--- src/rtl/keypad_scanner.sv ---
// keypad_scanner: scans a 4x4 active-low matrix keypad one column at a time,
// synchronises and debounces the rows, and reports one hex key code per press.
module keypad_scanner #(
    parameter int SCAN_TICKS     = 50000,
    parameter int DEBOUNCE_SCANS = 4
) (
    input  logic       clk,
    input  logic       rst_n,
    input  logic [3:0] row,
    output logic [3:0] col,
    output logic [3:0] key_code,
    output logic       key_valid,
    output logic       key_held
);

    localparam int TW = $clog2(SCAN_TICKS);
    localparam int DW = $clog2(DEBOUNCE_SCANS + 1);
    localparam logic [TW-1:0] TICK_LAST = TW'(SCAN_TICKS - 1);
    localparam logic [DW-1:0] DB_DONE   = DW'(DEBOUNCE_SCANS);

    typedef enum logic [1:0] {
        SCAN     = 2'd0,
        DEBOUNCE = 2'd1,
        PRESSED  = 2'd2
    } state_t;

    state_t          state_q, state_d;
    logic [3:0]      row_m_q, row_s_q;
    logic [TW-1:0]   tick_q;
    logic [1:0]      idx_q, idx_d;
    logic [3:0]      col_q, col_d;
    logic [DW-1:0]   cnt_q, cnt_d;
    logic [3:0]      lrow_q, lrow_d;
    logic [3:0]      code_q, code_d;
    logic            valid_q, valid_d;
    logic            held_q, held_d;
    logic            sample;
    logic            adv;

    // True when exactly one row line is pulled low.
    function automatic logic one_low(input logic [3:0] r);
        logic [3:0] a;
        a = ~r;
        return (a != 4'd0) && ((a & (a - 4'd1)) == 4'd0);
    endfunction

    // Index of the single low row (only meaningful when one_low is true).
    function automatic logic [1:0] row_index(input logic [3:0] r);
        case (r)
            4'b1110: return 2'd0;
            4'b1101: return 2'd1;
            4'b1011: return 2'd2;
            default: return 2'd3;
        endcase
    endfunction

    // Physical keypad layout: {row, col} -> hex code.
    function automatic logic [3:0] key_map(input logic [1:0] r, input logic [1:0] c);
        case ({r, c})
            4'h0: return 4'h1;  4'h1: return 4'h2;  4'h2: return 4'h3;  4'h3: return 4'hA;
            4'h4: return 4'h4;  4'h5: return 4'h5;  4'h6: return 4'h6;  4'h7: return 4'hB;
            4'h8: return 4'h7;  4'h9: return 4'h8;  4'hA: return 4'h9;  4'hB: return 4'hC;
            4'hC: return 4'h0;  4'hD: return 4'hF;  4'hE: return 4'hE;  default: return 4'hD;
        endcase
    endfunction

    // Active-low one-hot column drive for a column index.
    function automatic logic [3:0] col_drive(input logic [1:0] i);
        return ~(4'b0001 << i);
    endfunction

    // Two-flop synchroniser for the asynchronous row inputs.
    always_ff @(posedge clk or negedge rst_n) begin
        if (!rst_n) begin
            row_m_q <= 4'hF;
            row_s_q <= 4'hF;
        end else begin
            row_m_q <= row;
            row_s_q <= row_m_q;
        end
    end

    // Column dwell counter; its last tick is the only point rows are evaluated.
    always_ff @(posedge clk or negedge rst_n) begin
        if (!rst_n) begin
            tick_q <= '0;
        end else if (tick_q == TICK_LAST) begin
            tick_q <= '0;
        end else begin
            tick_q <= tick_q + TW'(1);
        end
    end

    assign sample = (tick_q == TICK_LAST);

    // FSM and output registers.
    always_ff @(posedge clk or negedge rst_n) begin
        if (!rst_n) begin
            state_q <= SCAN;
            idx_q   <= 2'd0;
            col_q   <= 4'b1110;
            cnt_q   <= '0;
            lrow_q  <= 4'hF;
            code_q  <= 4'h0;
            valid_q <= 1'b0;
            held_q  <= 1'b0;
        end else begin
            state_q <= state_d;
            idx_q   <= idx_d;
            col_q   <= col_d;
            cnt_q   <= cnt_d;
            lrow_q  <= lrow_d;
            code_q  <= code_d;
            valid_q <= valid_d;
            held_q  <= held_d;
        end
    end

    // Next-state logic: scan, debounce the press, then debounce the release.
    always_comb begin
        state_d = state_q;
        idx_d   = idx_q;
        col_d   = col_q;
        cnt_d   = cnt_q;
        lrow_d  = lrow_q;
        code_d  = code_q;
        valid_d = 1'b0;
        held_d  = held_q;
        adv     = 1'b0;

        if (sample) begin
            case (state_q)
                SCAN: begin
                    if (one_low(row_s_q)) begin
                        lrow_d  = row_s_q;
                        cnt_d   = DW'(1);
                        state_d = DEBOUNCE;
                    end else begin
                        // Idle or ghost/multi-press: keep scanning.
                        adv = 1'b1;
                    end
                end
                DEBOUNCE: begin
                    if (row_s_q == lrow_q) begin
                        if (cnt_q + DW'(1) == DB_DONE) begin
                            code_d  = key_map(row_index(lrow_q), idx_q);
                            valid_d = 1'b1;
                            held_d  = 1'b1;
                            cnt_d   = '0;
                            state_d = PRESSED;
                        end else begin
                            cnt_d = cnt_q + DW'(1);
                        end
                    end else begin
                        cnt_d   = '0;
                        adv     = 1'b1;
                        state_d = SCAN;
                    end
                end
                PRESSED: begin
                    if (row_s_q == 4'hF) begin
                        if (cnt_q + DW'(1) == DB_DONE) begin
                            held_d  = 1'b0;
                            cnt_d   = '0;
                            adv     = 1'b1;
                            state_d = SCAN;
                        end else begin
                            cnt_d = cnt_q + DW'(1);
                        end
                    end else begin
                        // Bounce or extra key while held: restart release count.
                        cnt_d = '0;
                    end
                end
                default: begin
                    state_d = SCAN;
                    cnt_d   = '0;
                end
            endcase
        end

        if (adv) begin
            idx_d = idx_q + 2'd1;
            col_d = col_drive(idx_d);
        end
    end

    assign col       = col_q;
    assign key_code  = code_q;
    assign key_valid = valid_q;
    assign key_held  = held_q;

endmodule

--- config.mk ---
export PLATFORM = ihp-sg13g2
export DESIGN_NAME = keypad_scanner
export DESIGN_NICKNAME = d
export VERILOG_FILES = /design/src/rtl/keypad_scanner.sv
export SDC_FILE = /design/constraint.sdc
export NUM_CORES = 1
export LEC_CHECK = 0
export ABC_CLOCK_PERIOD_IN_PS = 1750
export BUFFER_PORTS_ARGS = -buffer_cell sg13g2_buf_4
export CAP_MARGIN = 30
export CELL_PAD_IN_SITES_DETAIL_PLACEMENT = 0
export CELL_PAD_IN_SITES_GLOBAL_PLACEMENT = 1
export CORE_MARGIN = 22
export CORE_UTILIZATION = 49
export CTS_CLUSTER_DIAMETER = 40
export CTS_CLUSTER_SIZE = 6
export DETAILED_ROUTE_END_ITERATION = 12
export GPL_TIMING_DRIVEN = 0
export HOLD_SLACK_MARGIN = 0.12
export PLACE_DENSITY = 0.84
export SLEW_MARGIN = 10
export SYNTH_ARGS = -nofsm -noshare
export SYNTH_HDL_FRONTEND = slang
export SYNTH_SLANG_ARGS = --single-unit
--- constraint.sdc ---
create_clock -name clk -period 1.75 [get_ports clk]
set_input_delay 0.0875 -clock clk [delete_from_list [all_inputs] [get_ports clk]]
set_output_delay 0.0875 -clock clk [all_outputs]
set_load 0.005 [all_outputs]
==> Yosys cells after proc, flatten, opt, wreduce, memory -nomap -nowiden <==
Memories as Yosys holds them, arrays and structs flattened. A register that Yosys moved wholly into a read port is not among the register bits.
Cells that the tools add are included.
{ "totals": {"mem_bits_ro": 64, "ff_bits": 41, "memories": 1, "input_bits": 6, "output_inout_bits": 10} }
{ "classes": {"n_shift": 1, "reduce_logical": 11, "bitwise_logic": 3, "eq_ne": 15, "add_sub_neg": 4, "muxes": 31} }
{ "memory_table": {"columns": ["name", "depth", "word_bits", "rd", "rd_ports_with_merged_regs", "wr", "line", "source"], "rows": [
  ["(no name shown)", 16, 4, 1, 1, 0, "59", "case ({r, c})"]
]} }
{ "ops": {"columns": ["operator", "n"], "rows": [
  ["2-to-1 mux 2 bit", 9],
  ["adder 16 x 1 -> 16 bit, second input constant", 1],
  ["== test 16 bit, second input constant", 1],
  ["== test 4 bit, second input constant", 4],
  ["2-to-1 mux 16 bit", 1],
  ["2-to-1 mux 1 bit", 12],
  ["2-to-1 mux 3 bit", 4],
  ["case mux 2 bit (3 select lines)", 2],
  ["!= test 2 bit, second input constant", 5],
  ["case mux 3 bit (3 select lines)", 1],
  ["inverter 4 bit", 2],
  ["AND reduction 6 bit", 1],
  ["AND reduction 5 bit", 1],
  ["bitwise AND 4 bit", 1],
  ["== test 4 bit", 1],
  ["zero test 4 bit", 1],
  ["AND reduction 4 bit", 1],
  ["nonzero test 4 bit", 1],
  ["left shift 1 x 2 -> 4 bit, first input constant", 1],
  ["subtractor 4 x 1 -> 4 bit, second input constant", 1],
  ["adder 3 x 1 -> 3 bit, second input constant", 1],
  ["== test 3 bit, second input constant", 1],
  ["!= test 3 bit, second input constant", 1],
  ["case mux 1 bit (3 select lines)", 1],
  ["other kinds (10)", 10]
]} }

==> Depth between registers and ports, before layout <==
Gate-level depths: netlist (run 1).
{ "logic_depth": {"depth_word": 8, "ltp_mapped": 6, "mapped_depth_nobuf": 5} }

==> Worst setup path before layout (run 1) <==
Ideal clock, no wire load.
{ "synth_timing": {"path_kind": "register -> register", "startpoint": "reg tick_q[1]", "endpoint": "reg tick_q[14]", "required_time_ps": 1628, "stages_incl_launch_ff": 6, "slack_ps": 536, "t_arrival_ps": 1093, "n_path_buf": 0, "cell_sequence": "dfrbpq_1 nand4_1 nor4_1 nand4_1 xor2_1 nor2_1"} }
{ "synth_between": {"elab_chain_len": 2, "elab_cells_between_ends": 3, "classes_between": "1 x add/sub; 1 x eq/ne; 1 x mux"} }
{ "synth_rtl": {"columns": ["item", "line", "source"], "rows": [
  ["from (decl)", "29", "logic [TW-1:0] tick_q;"],
  ["from (signal assigned)", "90", "tick_q <= tick_q + TW'(1);"],
  ["adder 16 x 1 -> 16 bit or == test 16 bit (tied branches)", "90, 87", null],
  ["2-to-1 mux 16 bit *", "87", "end else if (tick_q == TICK_LAST) begin"]
]} }
Mark *: on every way between the ends. The rest lies on a longest branch, timed or not.
A chain may end at the register's enable or synchronous reset.

==> Final worst setup path (run 1) <==
{ "layout_timing": {"startpoint": "reg tick_q[0]", "endpoint": "reg cnt_q[0]"} }
{ "layout_between": {"elab_chain_len": 2} }
{ "layout_rtl": {"columns": ["item", "line", "source"], "rows": [
  ["== test 16 bit", "94", "assign sample = (tick_q == TICK_LAST);"],
  ["AND reduction 2 bit (no line)", null, null],
  ["to (signal assigned)", "111", "cnt_q <= cnt_d;"],
  ["to (decl)", "32", "logic [DW-1:0] cnt_q, cnt_d;"]
]} }
No other way between the ends.

==> results of run 1 <==
[sequential cells by signal (all words and copies together), names as in the netlist, 2 cells and up]
signal and flops:
tick_q 16, idx_q 2, cnt_q 3, row_m_q 4
row_s_q 4, col 4, state_q 2, key_code 4
lrow_q 4
[area by class of cell]
type                       instances  area share
multi-input combinational        159       0.375
timing repair buffer              33      0.0835
buffer                             6      0.0150
inverter                          13      0.0154
clock buffer                       9      0.0284
clock inverter                     3     0.00355
sequential                        45       0.479
[stage by stage]
step | hold WS (ns) | instance area, um2 | setup slack, ns | power [W] | std cells
5_1_grt | 0.189 | 4600 | 0.0610 | 0.00189 | 268
6_report | 0.189 | 4600 | 0.205 | 0.00184 | 268
3_3_place_gp | 0.184 | 4290 | 0.304 | 0.00143 | 238
4_1_cts | 0.183 | 4600 | 0.186 | 0.00186 | 268
3_5_place_dp | 0.184 | 4390 | 0.233 | 0.00144 | 252
2_1_floorplan | 0.138 | 4070 | 0.536 | 0.00141 | 223
[layout by cell type (no fill, tap or decap), types with 2 or more instances in the layout]
cell type             count
sg13g2_nand3b_1           3
sg13g2_buf_2              2
sg13g2_nor3_1            11
sg13g2_buf_1             15
sg13g2_and4_1             2
sg13g2_nand4_1            7
sg13g2_mux2_1            13
sg13g2_or2_1              5
sg13g2_dfrbpq_1          45
sg13g2_nand2_1           15
sg13g2_buf_4             27
sg13g2_a21oi_1            8
sg13g2_or3_1              2
sg13g2_a21o_1             2
sg13g2_xnor2_1           19
sg13g2_nor2b_1            6
sg13g2_o21ai_1           14
sg13g2_nor4_1             4
sg13g2_and2_1             5
sg13g2_a221oi_1           2
sg13g2_nor2_1            18
sg13g2_xor2_1             6
sg13g2_dlygate4sd3_1      4
sg13g2_inv_1             16
sg13g2_nand2b_1           3
sg13g2_nand3_1            7
sg13g2_and3_1             3
sg13g2_or4_1              2
[metal layers]
layer,track usage,routed length [um]
Metal4,0.00105,82
Metal2,0.126,3090
Metal3,0.0794,2770
Metal5,0,0
[kinds of logic (layout without fill, tap and decap cells)]
family	Yosys count	after routing	share of synthesized area
XOR/XNOR	25	25	0.0891
AO/OA/AOI/OAI	27	27	0.0650
flip-flops	45	45	0.541
buffers and inverters	19	64	0.0343
multiplexers	13	13	0.0579
AND/OR/NAND/NOR	94	94	0.212
[path summary, 6_finish.rpt]
kind / cells past startpoint / endpoint / slack (ns)
max in group asynchronous: 4 / col[2] / 1.05
worst max register to register: 7 / cnt_q[0] / 0.20
worst min-delay path: 2 / lrow_q[0] / 0.19
worst max-delay path: 7 / cnt_q[0] / 0.20
min in group clk: 0 / row_s_q[1] / 0.20
worst min register to register: 0 / row_s_q[1] / 0.20
[worst reg2reg max path, delay by kind of cell (launching register included)]
kind	cells	stage delay, ns
simple gates	4	0.77
flops	1	0.25
buf+inv	2	0.29
compound gates	1	0.11
[report_power, final]
group / switching [W] / internal [W]
clock network: 0.000219 / 0.000194
logic: 0.0000233 / 0.0000188
registers: 0.00000440 / 0.00138
total: 0.000247 / 0.00159
==> impl_metrics.sql, run 1 <==
INSERT INTO impl_metrics (metric_group, metric, value, unit) VALUES
('outcome', 'run_status', 'completed', ''),
('setup_path', 'r2r_start', 'tick_q[0]', ''),
('setup_path', 'cp-startpoint', 'tick_q[0]', ''),
('timing', 'timing.max_slew.rel_slack', '0.809', ''),
('logic_synthesis', 'synth_top_cells_by_count', 'sg13g2_dfrbpq_1 (45), sg13g2_xnor2_1 (19), sg13g2_nor2_1 (18)', ''),
('logic_synthesis', 'ys_warn_count', '1', ''),
('floorplan', 'placeable_core_region', '0.00789', 'mm2'),
('timing', 'fanout_violations', '0', ''),
('timing', 'drv_slew', '0', ''),
('floorplan', 'floorplan.die_area', '0.0183', 'mm2'),
('floorplan', 'chipHeight', '135', 'um'),
('routing', 'vias', '1606', ''),
('logic_synthesis', 'synth.lib_cells_used.distinct', '29', ''),
('logic_synthesis', 'post_synthesis_net_count', '229', ''),
('timing', 'timing.final.hold_violations', '0', ''),
('logic_synthesis', 'most_common_cell_in_the_netlist', 'sg13g2_dfrbpq_1', ''),
('final_layout', 'final_core_utilization', '0.584', ''),
('final_layout', 'multiInputGateArea', '0.00173', 'mm2'),
('floorplan', 'die_w', '135', 'um'),
('logic_synthesis', 'synth_area_leaders', 'sg13g2_dfrbpq_1 (54%), sg13g2_xnor2_1 (6.8%), sg13g2_mux2_1 (5.8%), sg13g2_nor2_1 (3.2%), sg13g2_o21ai_1 (3.1%)', ''),
('setup_path', 'timing.critical_path.slowest_cell_delay', '0.31', 'ns'),
('floorplan', 'floorplan.tapcells', '0', ''),
('setup_path', 'worst-endpoint-arrival', '1.65', 'ns'),
('clocking', 'cells_resized_by_post_cts_repair', '0', ''),
('placed_design', 'io_buffer_count', '15', ''),
('power_and_ir_drop', 'power_leakage', '229', 'nW'),
('clocking', 'clk_transition_reported_paths', '0.05', 'ns'),
('logic_synthesis', 'mappedNetlistArea', '0.00407', 'mm2'),
('final_layout', 'num-nets-final', '273', ''),
('logic_synthesis', 'post_synthesis_sequential_element_count', '45', ''),
('clocking', 'clock_latency', '0.23', 'ns'),
('routing', 'detail_route.wirelength', '5940', 'um'),
('min_path', 'worstHoldPathType', 'in2async', ''),
('placed_design', 'gpl.final_weighted_congestion', '0.481', ''),
('global_routing', 'global_route.overflow_total', '0', ''),
('setup_path', 'critPathLaunchType', 'flop', ''),
('final_layout', 'num-fill-cells', '419', ''),
('timing', 'layout_worst_path_cycle_share', '0.883', ''),
('logic_synthesis', 'synth_seq_area_share', '0.541', ''),
('logic_synthesis', 'synth_flop_cell', 'sg13g2_dfrbpq_1', ''),
('logic_synthesis', 'syn-mean-instance-area', '18.3', 'um2'),
('run', 'max_cap_viol_count', '0', ''),
('final_layout', 'insertedDiodeCount', '0', ''),
('routing', 'post_drt_wl_per_cell', '22.2', 'um'),
('global_routing', 'pin_count_of_the_biggest_net_entering_global_routing', '9', ''),
('floorplan', 'initial_core_utilization', '0.516', ''),
('clocking', 'cts_made_buffers', '9', ''),
('timing', 'fin_skew', '0.00538', 'ns'),
('clocking', 'post-cts-setup-buffers', '0', ''),
('routing', 'detail_route.first_pass.iterations', '4', ''),
('setup_path', 'setup.worst_path.end_class', 'flop', ''),
('placed_design', 'dp.final_hpwl', '4440', 'um'),
('routing', 'dr.first_iter.drc_count', '48', ''),
('setup_path', 'critical-path-top-delay-family', 'simple AND/OR/NAND/NOR gates', ''),
('floorplan', 'design.portCount', '16', ''),
('clocking', 'ctsHtreeMaxLevel', '3', ''),
('clocking', 'max-clock-path-buffers', '2', ''),
('floorplan', 'std_cell_rows', '23', ''),
('final_layout', 'syn2layout_area_growth', '13.1', '%'),
('clocking', 'tritoncts', 'built', ''),
('setup_path', 'critPathSlowestCell', 'sg13g2_or4_1', ''),
('timing', 'period_needed', '1.55', 'ns'),
('setup_path', 'critical_path.n_buffers_inverters', '2', ''),
('timing', 'unrepaired_setup_endpoints_after_global_routing', 'no', ''),
('timing', 'worstMarginPinSlew', '0.478', 'ns'),
('global_routing', 'antenna_violations_before_repair', '0', ''),
('logic_synthesis', 'post_synth_inst_count', '223', ''),
('global_routing', 'grt_pass1_vias', '1677', ''),
('power_and_ir_drop', 'max_ir_drop_vdd', '0.00335', 'V'),
('setup_path', 'critPathMaxFanout', '8', ''),
('routing', 'routed_via_density', '5.99', '');
(Power assumes the default switching activity.)
==> inputs of run 2 (changes only) <==
--- a/config.mk
+++ b/config.mk
@@ -5,19 +5,19 @@
 export SDC_FILE = /design/constraint.sdc
 export NUM_CORES = 1
 export LEC_CHECK = 0
-export ABC_CLOCK_PERIOD_IN_PS = 1750
+export ABC_CLOCK_PERIOD_IN_PS = 1800
 export BUFFER_PORTS_ARGS = -buffer_cell sg13g2_buf_4
 export CAP_MARGIN = 30
 export CELL_PAD_IN_SITES_DETAIL_PLACEMENT = 0
 export CELL_PAD_IN_SITES_GLOBAL_PLACEMENT = 1
 export CORE_MARGIN = 22
-export CORE_UTILIZATION = 49
+export CORE_UTILIZATION = 52
 export CTS_CLUSTER_DIAMETER = 40
 export CTS_CLUSTER_SIZE = 6
 export DETAILED_ROUTE_END_ITERATION = 12
 export GPL_TIMING_DRIVEN = 0
 export HOLD_SLACK_MARGIN = 0.12
-export PLACE_DENSITY = 0.84
+export PLACE_DENSITY = 0.89
 export SLEW_MARGIN = 10
 export SYNTH_ARGS = -nofsm -noshare
 export SYNTH_HDL_FRONTEND = slang
==> constraint.sdc (replaced) <==
create_clock -name clk -period 1.8 [get_ports clk]
set_input_delay 0.09 -clock clk [delete_from_list [all_inputs] [get_ports clk]]
set_output_delay 0.09 -clock clk [all_outputs]
set_load 0.005 [all_outputs]
==> run 2 against run 1 <==
Against the previous run: design area did not move; die area fell by 3.9%; total power fell by 2.9%; first-iteration DRC count rose by 58%; flip-flop and latch count did not move; non-clock buffer count did not move; via count rose by 0.62%; critical path type unchanged; largest cell class unchanged; largest power group unchanged; highest routed layer unchanged.
==> impl_metrics.sql, run 2 (synthesized netlist as in run 1, its figures left out) <==
INSERT INTO impl_metrics (metric_group, metric, value, unit) VALUES
('outcome', 'run_status', 'completed', ''),
('floorplan', 'chipHeight', '133', 'um'),
('final_layout', 'num-nets-final', '273', ''),
('power_and_ir_drop', 'power.clock.fraction', '0.224', ''),
('final_layout', 'mostFrequentLayoutCells', 'sg13g2_dfrbpq_1 (45), sg13g2_buf_4 (27), sg13g2_xnor2_1 (19)', ''),
('timing', 'timing.max_slew.rel_slack', '0.801', ''),
('routing', 'wl_metal3', '2630', 'um'),
('clocking', 'post-cts-setup-buffers', '0', ''),
('placed_design', 'post-place-cells', '252', ''),
('floorplan', 'die_w', '133', 'um'),
('final_layout', 'flip_flop_count_of_the_largest_register_after_layout', '16', ''),
('min_path', 'worstHoldPathType', 'in2async', ''),
('timing', 'fanout_violations', '0', ''),
('floorplan', 'design.portCount', '16', ''),
('routing', 'detail_route.wirelength', '5890', 'um'),
('timing', 'fin_skew', '0.00525', 'ns'),
('clocking', 'tritoncts', 'built', ''),
('power_and_ir_drop', 'combPwrFrac', '0.022', ''),
('setup_path', 'timing.critical_path.slowest_cell_delay', '0.31', 'ns'),
('final_layout', 'final-instance-count-excl-fill', '268', ''),
('routing', 'routed_via_density', '6.03', ''),
('global_routing', 'all_layer_global_routing_usage', '0.0508', ''),
('setup_path', 'crit_required', '1.91', 'ns'),
('final_layout', 'insertedDiodeCount', '0', ''),
('global_routing', 'antenna_violations_before_repair', '0', ''),
('power_and_ir_drop', 'cellPowerDensity', '388', 'mW/mm2'),
('clocking', 'clock_latency', '0.23', 'ns'),
('final_layout', 'final_common_cell', 'sg13g2_dfrbpq_1', ''),
('final_layout', 'regMostFlops', 'tick_q', ''),
('timing', 'fmaxAchievable', '642', 'MHz'),
('setup_path', 'timing.setup.critical_path_class', 'reg2reg', ''),
('placed_design', 'gpl.final_weighted_congestion', '0.505', ''),
('timing', 'finalSetupViolations', '0', ''),
('power_and_ir_drop', 'p_seq_frac', '0.753', ''),
('setup_path', 'critPathMaxFanout', '8', ''),
('power_and_ir_drop', 'power_leakage', '216', 'nW'),
('run', 'max_cap_viol_count', '0', ''),
('routing', 'drcViolationCount', '0', ''),
('routing', 'number_of_nets_with_antenna_violations_after_routing', '0', ''),
('floorplan', 'floorplan.die_area', '0.0176', 'mm2'),
('clocking', 'clk_transition_reported_paths', '0.05', 'ns'),
('timing', 'drv_slew', '0', ''),
('setup_path', 'setup.worst_path.end_class', 'flop', ''),
('routing', 'wl_metal2', '3170', 'um'),
('placed_design', 'dp.final_hpwl', '4460', 'um'),
('power_and_ir_drop', 'max_ir_drop_vdd', '0.00403', 'V'),
('floorplan', 'initial_core_utilization', '0.530', ''),
('power_and_ir_drop', 'swShare', '0.133', ''),
('clocking', 'clock-root-buffer', 'sg13g2_buf_4', ''),
('routing', 'top_layer', 'Metal4', ''),
('setup_path', 'worst-endpoint-arrival', '1.66', 'ns'),
('global_routing', 'pin_count_of_the_biggest_net_entering_global_routing', '9', ''),
('setup_path', 'critPathSlowestCell', 'sg13g2_or4_1', ''),
('routing', 'vias', '1616', ''),
('clocking', 'ctsHtreeMaxLevel', '3', ''),
('floorplan', 'placeable_core_region', '0.00768', 'mm2'),
('power_and_ir_drop', 'p_sw', '0.000239', 'W'),
('timing', 'timing.final.hold_violations', '0', ''),
('floorplan', 'floorplan.tapcells', '0', ''),
('floorplan', 'std_cell_rows', '23', ''),
('timing', 'period_needed', '1.56', 'ns'),
('final_layout', 'drive_gt1_frac', '0.112', ''),
('routing', 'post_drt_wl_per_cell', '22.0', 'um'),
('setup_path', 'path_cells', 'nand4_1 > or4_1 > nor2_2 > buf_2 > buf_1 > a21oi_1 > nor3_1', ''),
('setup_path', 'critPathLaunchType', 'flop', ''),
('global_routing', 'grt_pass1_vias', '1675', ''),
('routing', 'wl_metal4', '79', 'um'),
('power_and_ir_drop', 'power.internal', '0.00155', 'W'),
('routing', 'dr.first_iter.drc_count', '76', ''),
('placed_design', 'io_buffer_count', '15', ''),
('timing', 'layout_worst_path_cycle_share', '0.866', ''),
('clocking', 'cts_sinks', '45', ''),
('clocking', 'max-clock-path-buffers', '2', ''),
('clocking', 'cts_made_buffers', '9', ''),
('global_routing', 'global_route.overflow_total', '0', ''),
('global_routing', 'grt_pass1_wl', '9810', 'um'),
('routing', 'detail_route.first_pass.iterations', '4', ''),
('final_layout', 'syn2layout_area_growth', '13.1', '%'),
('timing', 'unrepaired_setup_endpoints_after_global_routing', 'no', ''),
('timing', 'final.setup.tns', '0', 'ns'),
('timing', 'worstMarginPinSlew', '0.500', 'ns');
## run 2: cell counts in the layout (fill, tap and decap cells not counted)
Identical to the previous run, type by type.
## run 2: final cells by class
cell class                 instances  area, um2
clock inverter                     3       16.3
sequential                        45       2200
inverter                          13       70.8
clock buffer                       9        131
multi-input combinational        159       1730
timing repair buffer              33        385
fill                             406       3070
buffer                             6       68.9
## run 2: path summary, 6_finish.rpt
check	start	end	cells past startpoint	slack [ns]
hold / removal	rst_n	lrow_q[2]	2	0.17
setup reg to reg	tick_q[0]	cnt_q[0]	7	0.24
hold reg to reg	row_m_q[2]	row_s_q[2]	0	0.20
setup / recovery	tick_q[0]	cnt_q[0]	7	0.24
max in group asynchronous	rst_n	row_m_q[1]	4	1.15
min in group clk	row_m_q[2]	row_s_q[2]	0	0.20
## run 2: through the flow
step | total power, W | hold WS (ns) | cell area (um2) | setup slack [ns] | utilization
floorplan | 0.00137 | 0.141 | 4070 | 0.586 | -
detailed placement | 0.00140 | 0.184 | 4390 | 0.268 | 0.572
global route | 0.00184 | 0.174 | 4600 | 0.105 | 0.600
global placement | 0.00139 | 0.184 | 4290 | 0.368 | 0.559
finish | 0.00179 | 0.175 | 4600 | 0.242 | 0.600
CTS | 0.00180 | 0.173 | 4600 | 0.252 | 0.600
## run 2: power groups by stage
stage	Combinational (W)	Clock [W]	Sequential, W
2_1_floorplan	0.0000105	0	0.00136
3_3_place_gp	0.0000301	0	0.00136
3_5_place_dp	0.0000351	0	0.00136
4_1_cts	0.0000405	0.000418	0.00135
5_1_grt	0.0000440	0.000455	0.00134
6_report	0.0000402	0.000401	0.00135
## run 2: repair_timing
| item | 4_1_cts | 5_1_grt |
|---|---|---|
| resized for setup | 0 | 0 |
| hold buffers | 4 | 0 |
| hold endpoints to repair | 4 | 0 |
| endpoints found under the setup margin | 0 | 0 |
## run 2: per-layer routing
| layer | GRT usage | vias to the layer above |
|---|---|---|
| Metal5 | 0 | - |
| Metal4 | 0 | 0 |
| Metal3 | 0.0782 | 24 |
| Metal2 | 0.132 | 699 |
| Metal1 | - | 893 |
## run 2: worst max-delay path: cells and delay by family, from the launching register on
kind,cells,cell delay [ns]
compound gates,1,0.11
simple gates,4,0.78
buf+inv,2,0.30
flops,1,0.24
==> inputs of run 3 (changes only) <==
--- a/config.mk
+++ b/config.mk
@@ -5,19 +5,20 @@
 export SDC_FILE = /design/constraint.sdc
 export NUM_CORES = 1
 export LEC_CHECK = 0
-export ABC_CLOCK_PERIOD_IN_PS = 1800
+export ABC_CLOCK_PERIOD_IN_PS = 1900
 export BUFFER_PORTS_ARGS = -buffer_cell sg13g2_buf_4
 export CAP_MARGIN = 30
 export CELL_PAD_IN_SITES_DETAIL_PLACEMENT = 0
 export CELL_PAD_IN_SITES_GLOBAL_PLACEMENT = 1
 export CORE_MARGIN = 22
-export CORE_UTILIZATION = 52
+export CORE_UTILIZATION = 54
+export CTS_BUF_LIST = sg13g2_buf_4
 export CTS_CLUSTER_DIAMETER = 40
 export CTS_CLUSTER_SIZE = 6
 export DETAILED_ROUTE_END_ITERATION = 12
 export GPL_TIMING_DRIVEN = 0
 export HOLD_SLACK_MARGIN = 0.12
-export PLACE_DENSITY = 0.89
+export PLACE_DENSITY = 0.92
 export SLEW_MARGIN = 10
 export SYNTH_ARGS = -nofsm -noshare
 export SYNTH_HDL_FRONTEND = slang
==> constraint.sdc (replaced) <==
create_clock -name clk -period 1.9 [get_ports clk]
set_input_delay 0.095 -clock clk [delete_from_list [all_inputs] [get_ports clk]]
set_output_delay 0.095 -clock clk [all_outputs]
set_load 0.005 [all_outputs]
==> run 3 against run 2 <==
Against the previous run: global-route usage shrank 0.052 points; hold slack improved by 0.021 ns; critical path type unchanged; clock skew down 0.0012 ns; highest routed layer unchanged; via count rose by 0.99%; critical path depth unchanged.
==> impl_metrics.sql, run 3 (synthesized netlist as in run 1, its figures left out) <==
INSERT INTO impl_metrics (metric_group, metric, value, unit) VALUES
('timing', 'unrepaired_setup_endpoints_after_global_routing', 'no', ''),
('final_layout', 'regMostFlops', 'tick_q', ''),
('clocking', 'cells_resized_by_post_cts_repair', '0', ''),
('setup_path', 'setup.worst_path.end_class', 'flop', ''),
('floorplan', 'die_w', '131', 'um'),
('setup_path', 'worst-endpoint-arrival', '1.67', 'ns'),
('setup_path', 'critPathMaxFanout', '8', ''),
('floorplan', 'design.portCount', '16', ''),
('timing', 'worstMarginPinSlew', '0.435', 'ns'),
('placed_design', 'gpl.final_weighted_congestion', '0.490', ''),
('timing', 'period_needed', '1.56', 'ns'),
('power_and_ir_drop', 'power_leakage', '187', 'nW'),
('final_layout', 'drive_gt1_frac', '0.112', ''),
('clocking', 'tritoncts', 'built', ''),
('routing', 'dr.first_iter.drc_count', '54', ''),
('timing', 'timing.final.hold_violations', '0', ''),
('clocking', 'clock_latency', '0.23', 'ns'),
('placed_design', 'dp.final_hpwl', '4260', 'um'),
('global_routing', 'all_layer_global_routing_usage', '0.0503', ''),
('global_routing', 'antenna_violations_before_repair', '0', ''),
('final_layout', 'final_common_cell', 'sg13g2_dfrbpq_1', ''),
('final_layout', 'insertedDiodeCount', '0', ''),
('setup_path', 'setup.reg_to_reg.worst_slack', '0.34', 'ns'),
('floorplan', 'placeable_core_region', '0.00719', 'mm2'),
('clocking', 'cts_sinks', '45', ''),
('floorplan', 'chipHeight', '131', 'um'),
('clocking', 'max-clock-path-buffers', '2', ''),
('setup_path', 'timing.reg2reg.worst_path_depth', '7', ''),
('setup_path', 'r2r_start', 'tick_q[0]', ''),
('final_layout', 'mostFrequentLayoutCells', 'sg13g2_dfrbpq_1 (45), sg13g2_buf_4 (27), sg13g2_xnor2_1 (19)', ''),
('timing', 'fmaxAchievable', '639', 'MHz'),
('setup_path', 'critPathLaunchType', 'flop', ''),
('setup_path', 'critical_path.reg2reg.endpoint', 'cnt_q[0]', ''),
('timing', 'final.setup.tns', '0', 'ns'),
('setup_path', 'crit_required', '2.00', 'ns'),
('clocking', 'cts_hold_buffers', '4', ''),
('setup_path', 'timing.setup.critical_path_class', 'reg2reg', ''),
('timing', 'drv_slew', '0', ''),
('routing', 'vias', '1632', ''),
('placed_design', 'detailedPlace.worstSlack', '0.378', 'ns'),
('global_routing', 'global_route.overflow_total', '0', ''),
('final_layout', 'num-nets-final', '273', ''),
('power_and_ir_drop', 'cellPowerDensity', '369', 'mW/mm2'),
('global_routing', 'grt_pass1_wl', '9630', 'um'),
('timing', 'timing.max_slew.rel_slack', '0.827', ''),
('power_and_ir_drop', 'post-layout-total-power', '0.00170', 'W'),
('global_routing', 'pin_count_of_the_biggest_net_entering_global_routing', '9', ''),
('routing', 'detail_route.wirelength', '5820', 'um'),
('clocking', 'post-cts-setup-buffers', '0', ''),
('final_layout', 'syn2layout_area_growth', '13.1', '%'),
('clocking', 'clk_transition_reported_paths', '0.04', 'ns'),
('power_and_ir_drop', 'max_ir_drop_vdd', '0.00392', 'V'),
('clocking', 'cts_made_buffers', '9', ''),
('clocking', 'clock-root-buffer', 'sg13g2_buf_4', ''),
('routing', 'routed_via_density', '6.09', ''),
('floorplan', 'floorplan.die_area', '0.0171', 'mm2'),
('timing', 'fanout_violations', '0', ''),
('outcome', 'run_status', 'completed', ''),
('global_routing', 'grt_pass1_vias', '1624', ''),
('routing', 'number_of_nets_with_antenna_violations_after_routing', '0', ''),
('routing', 'post_drt_wl_per_cell', '21.7', 'um'),
('clocking', 'ctsHtreeMaxLevel', '3', ''),
('routing', 'drcViolationCount', '0', ''),
('placed_design', 'io_buffer_count', '15', ''),
('timing', 'finalSetupViolations', '0', ''),
('final_layout', 'flip_flop_count_of_the_largest_register_after_layout', '16', ''),
('timing', 'final_critical_path_setup_slack', '0.335', 'ns'),
('floorplan', 'floorplan.tapcells', '0', ''),
('timing', 'layout_worst_path_cycle_share', '0.824', ''),
('routing', 'detail_route.first_pass.iterations', '4', ''),
('run', 'max_cap_viol_count', '0', ''),
('floorplan', 'std_cell_rows', '22', ''),
('floorplan', 'initial_core_utilization', '0.567', ''),
('timing', 'fin_skew', '0.00405', 'ns'),
('min_path', 'worstHoldPathType', 'in2async', '');
==> run 3: cell counts in the layout (fill, tap and decap cells not counted) <==
Identical to the previous run, type by type.
==> run 3: how the worst max path moves through the flow <==
stage / end / slack, ns / start / cells past startpoint
5_1_grt: cnt_q[0] / 0.19 / tick_q[0] / 7
3_5_place_dp: cnt_q[0] / 0.38 / tick_q[0] / 7
4_1_cts: cnt_q[0] / 0.33 / tick_q[0] / 7
2_1_floorplan: tick_q[14] / 0.69 / tick_q[1] / 5
3_3_place_gp: col[2] / 0.47 / tick_q[0] / 5
6_report: cnt_q[0] / 0.34 / tick_q[0] / 7
==> run 3: area by class of cell <==
| type | instances | area (um2) |
|---|---|---|
| Buffer | 6 | 68.9 |
| Clock buffer | 9 | 131 |
| Clock inverter | 3 | 16.3 |
| Fill cell | 351 | 2580 |
| Inverter | 13 | 70.8 |
| Multi-Input combinational cell | 159 | 1730 |
| Sequential cell | 45 | 2200 |
| Timing Repair Buffer | 33 | 385 |
==> run 3: through the flow <==
stage | utilization | hold WS [ns] | std cells | cell area, um2
CTS | 0.641 | 0.189 | 268 | 4600
global route | 0.641 | 0.196 | 268 | 4600
global placement | 0.597 | 0.184 | 238 | 4290
finish | 0.641 | 0.196 | 268 | 4600
detailed placement | 0.611 | 0.186 | 252 | 4390
floorplan | - | 0.146 | 223 | 4070
==> run 3: report_power, final <==
part	switching, W	internal [W]	total [W]
Sequential	0.00000410	0.00127	0.00128
Combinational	0.0000209	0.0000173	0.0000383
Clock	0.000206	0.000179	0.000385
==> run 3: per-layer routing <==
metal	vias to the layer above	GRT usage	wire (um)
Metal1	891	-	-
Metal2	715	0.125	3040
Metal3	26	0.0818	2670
Metal5	-	0	0
Metal4	0	0	114
==> run 3: worst max-delay path: stages (launching register included) <==
cell	delay, ns
sg13g2_dfrbpq_1	0.24
sg13g2_nand4_1	0.24
sg13g2_or4_1	0.31
sg13g2_nor2_2	0.11
sg13g2_buf_2	0.12
sg13g2_buf_1	0.18
sg13g2_a21oi_1	0.11
sg13g2_nor3_1	0.11
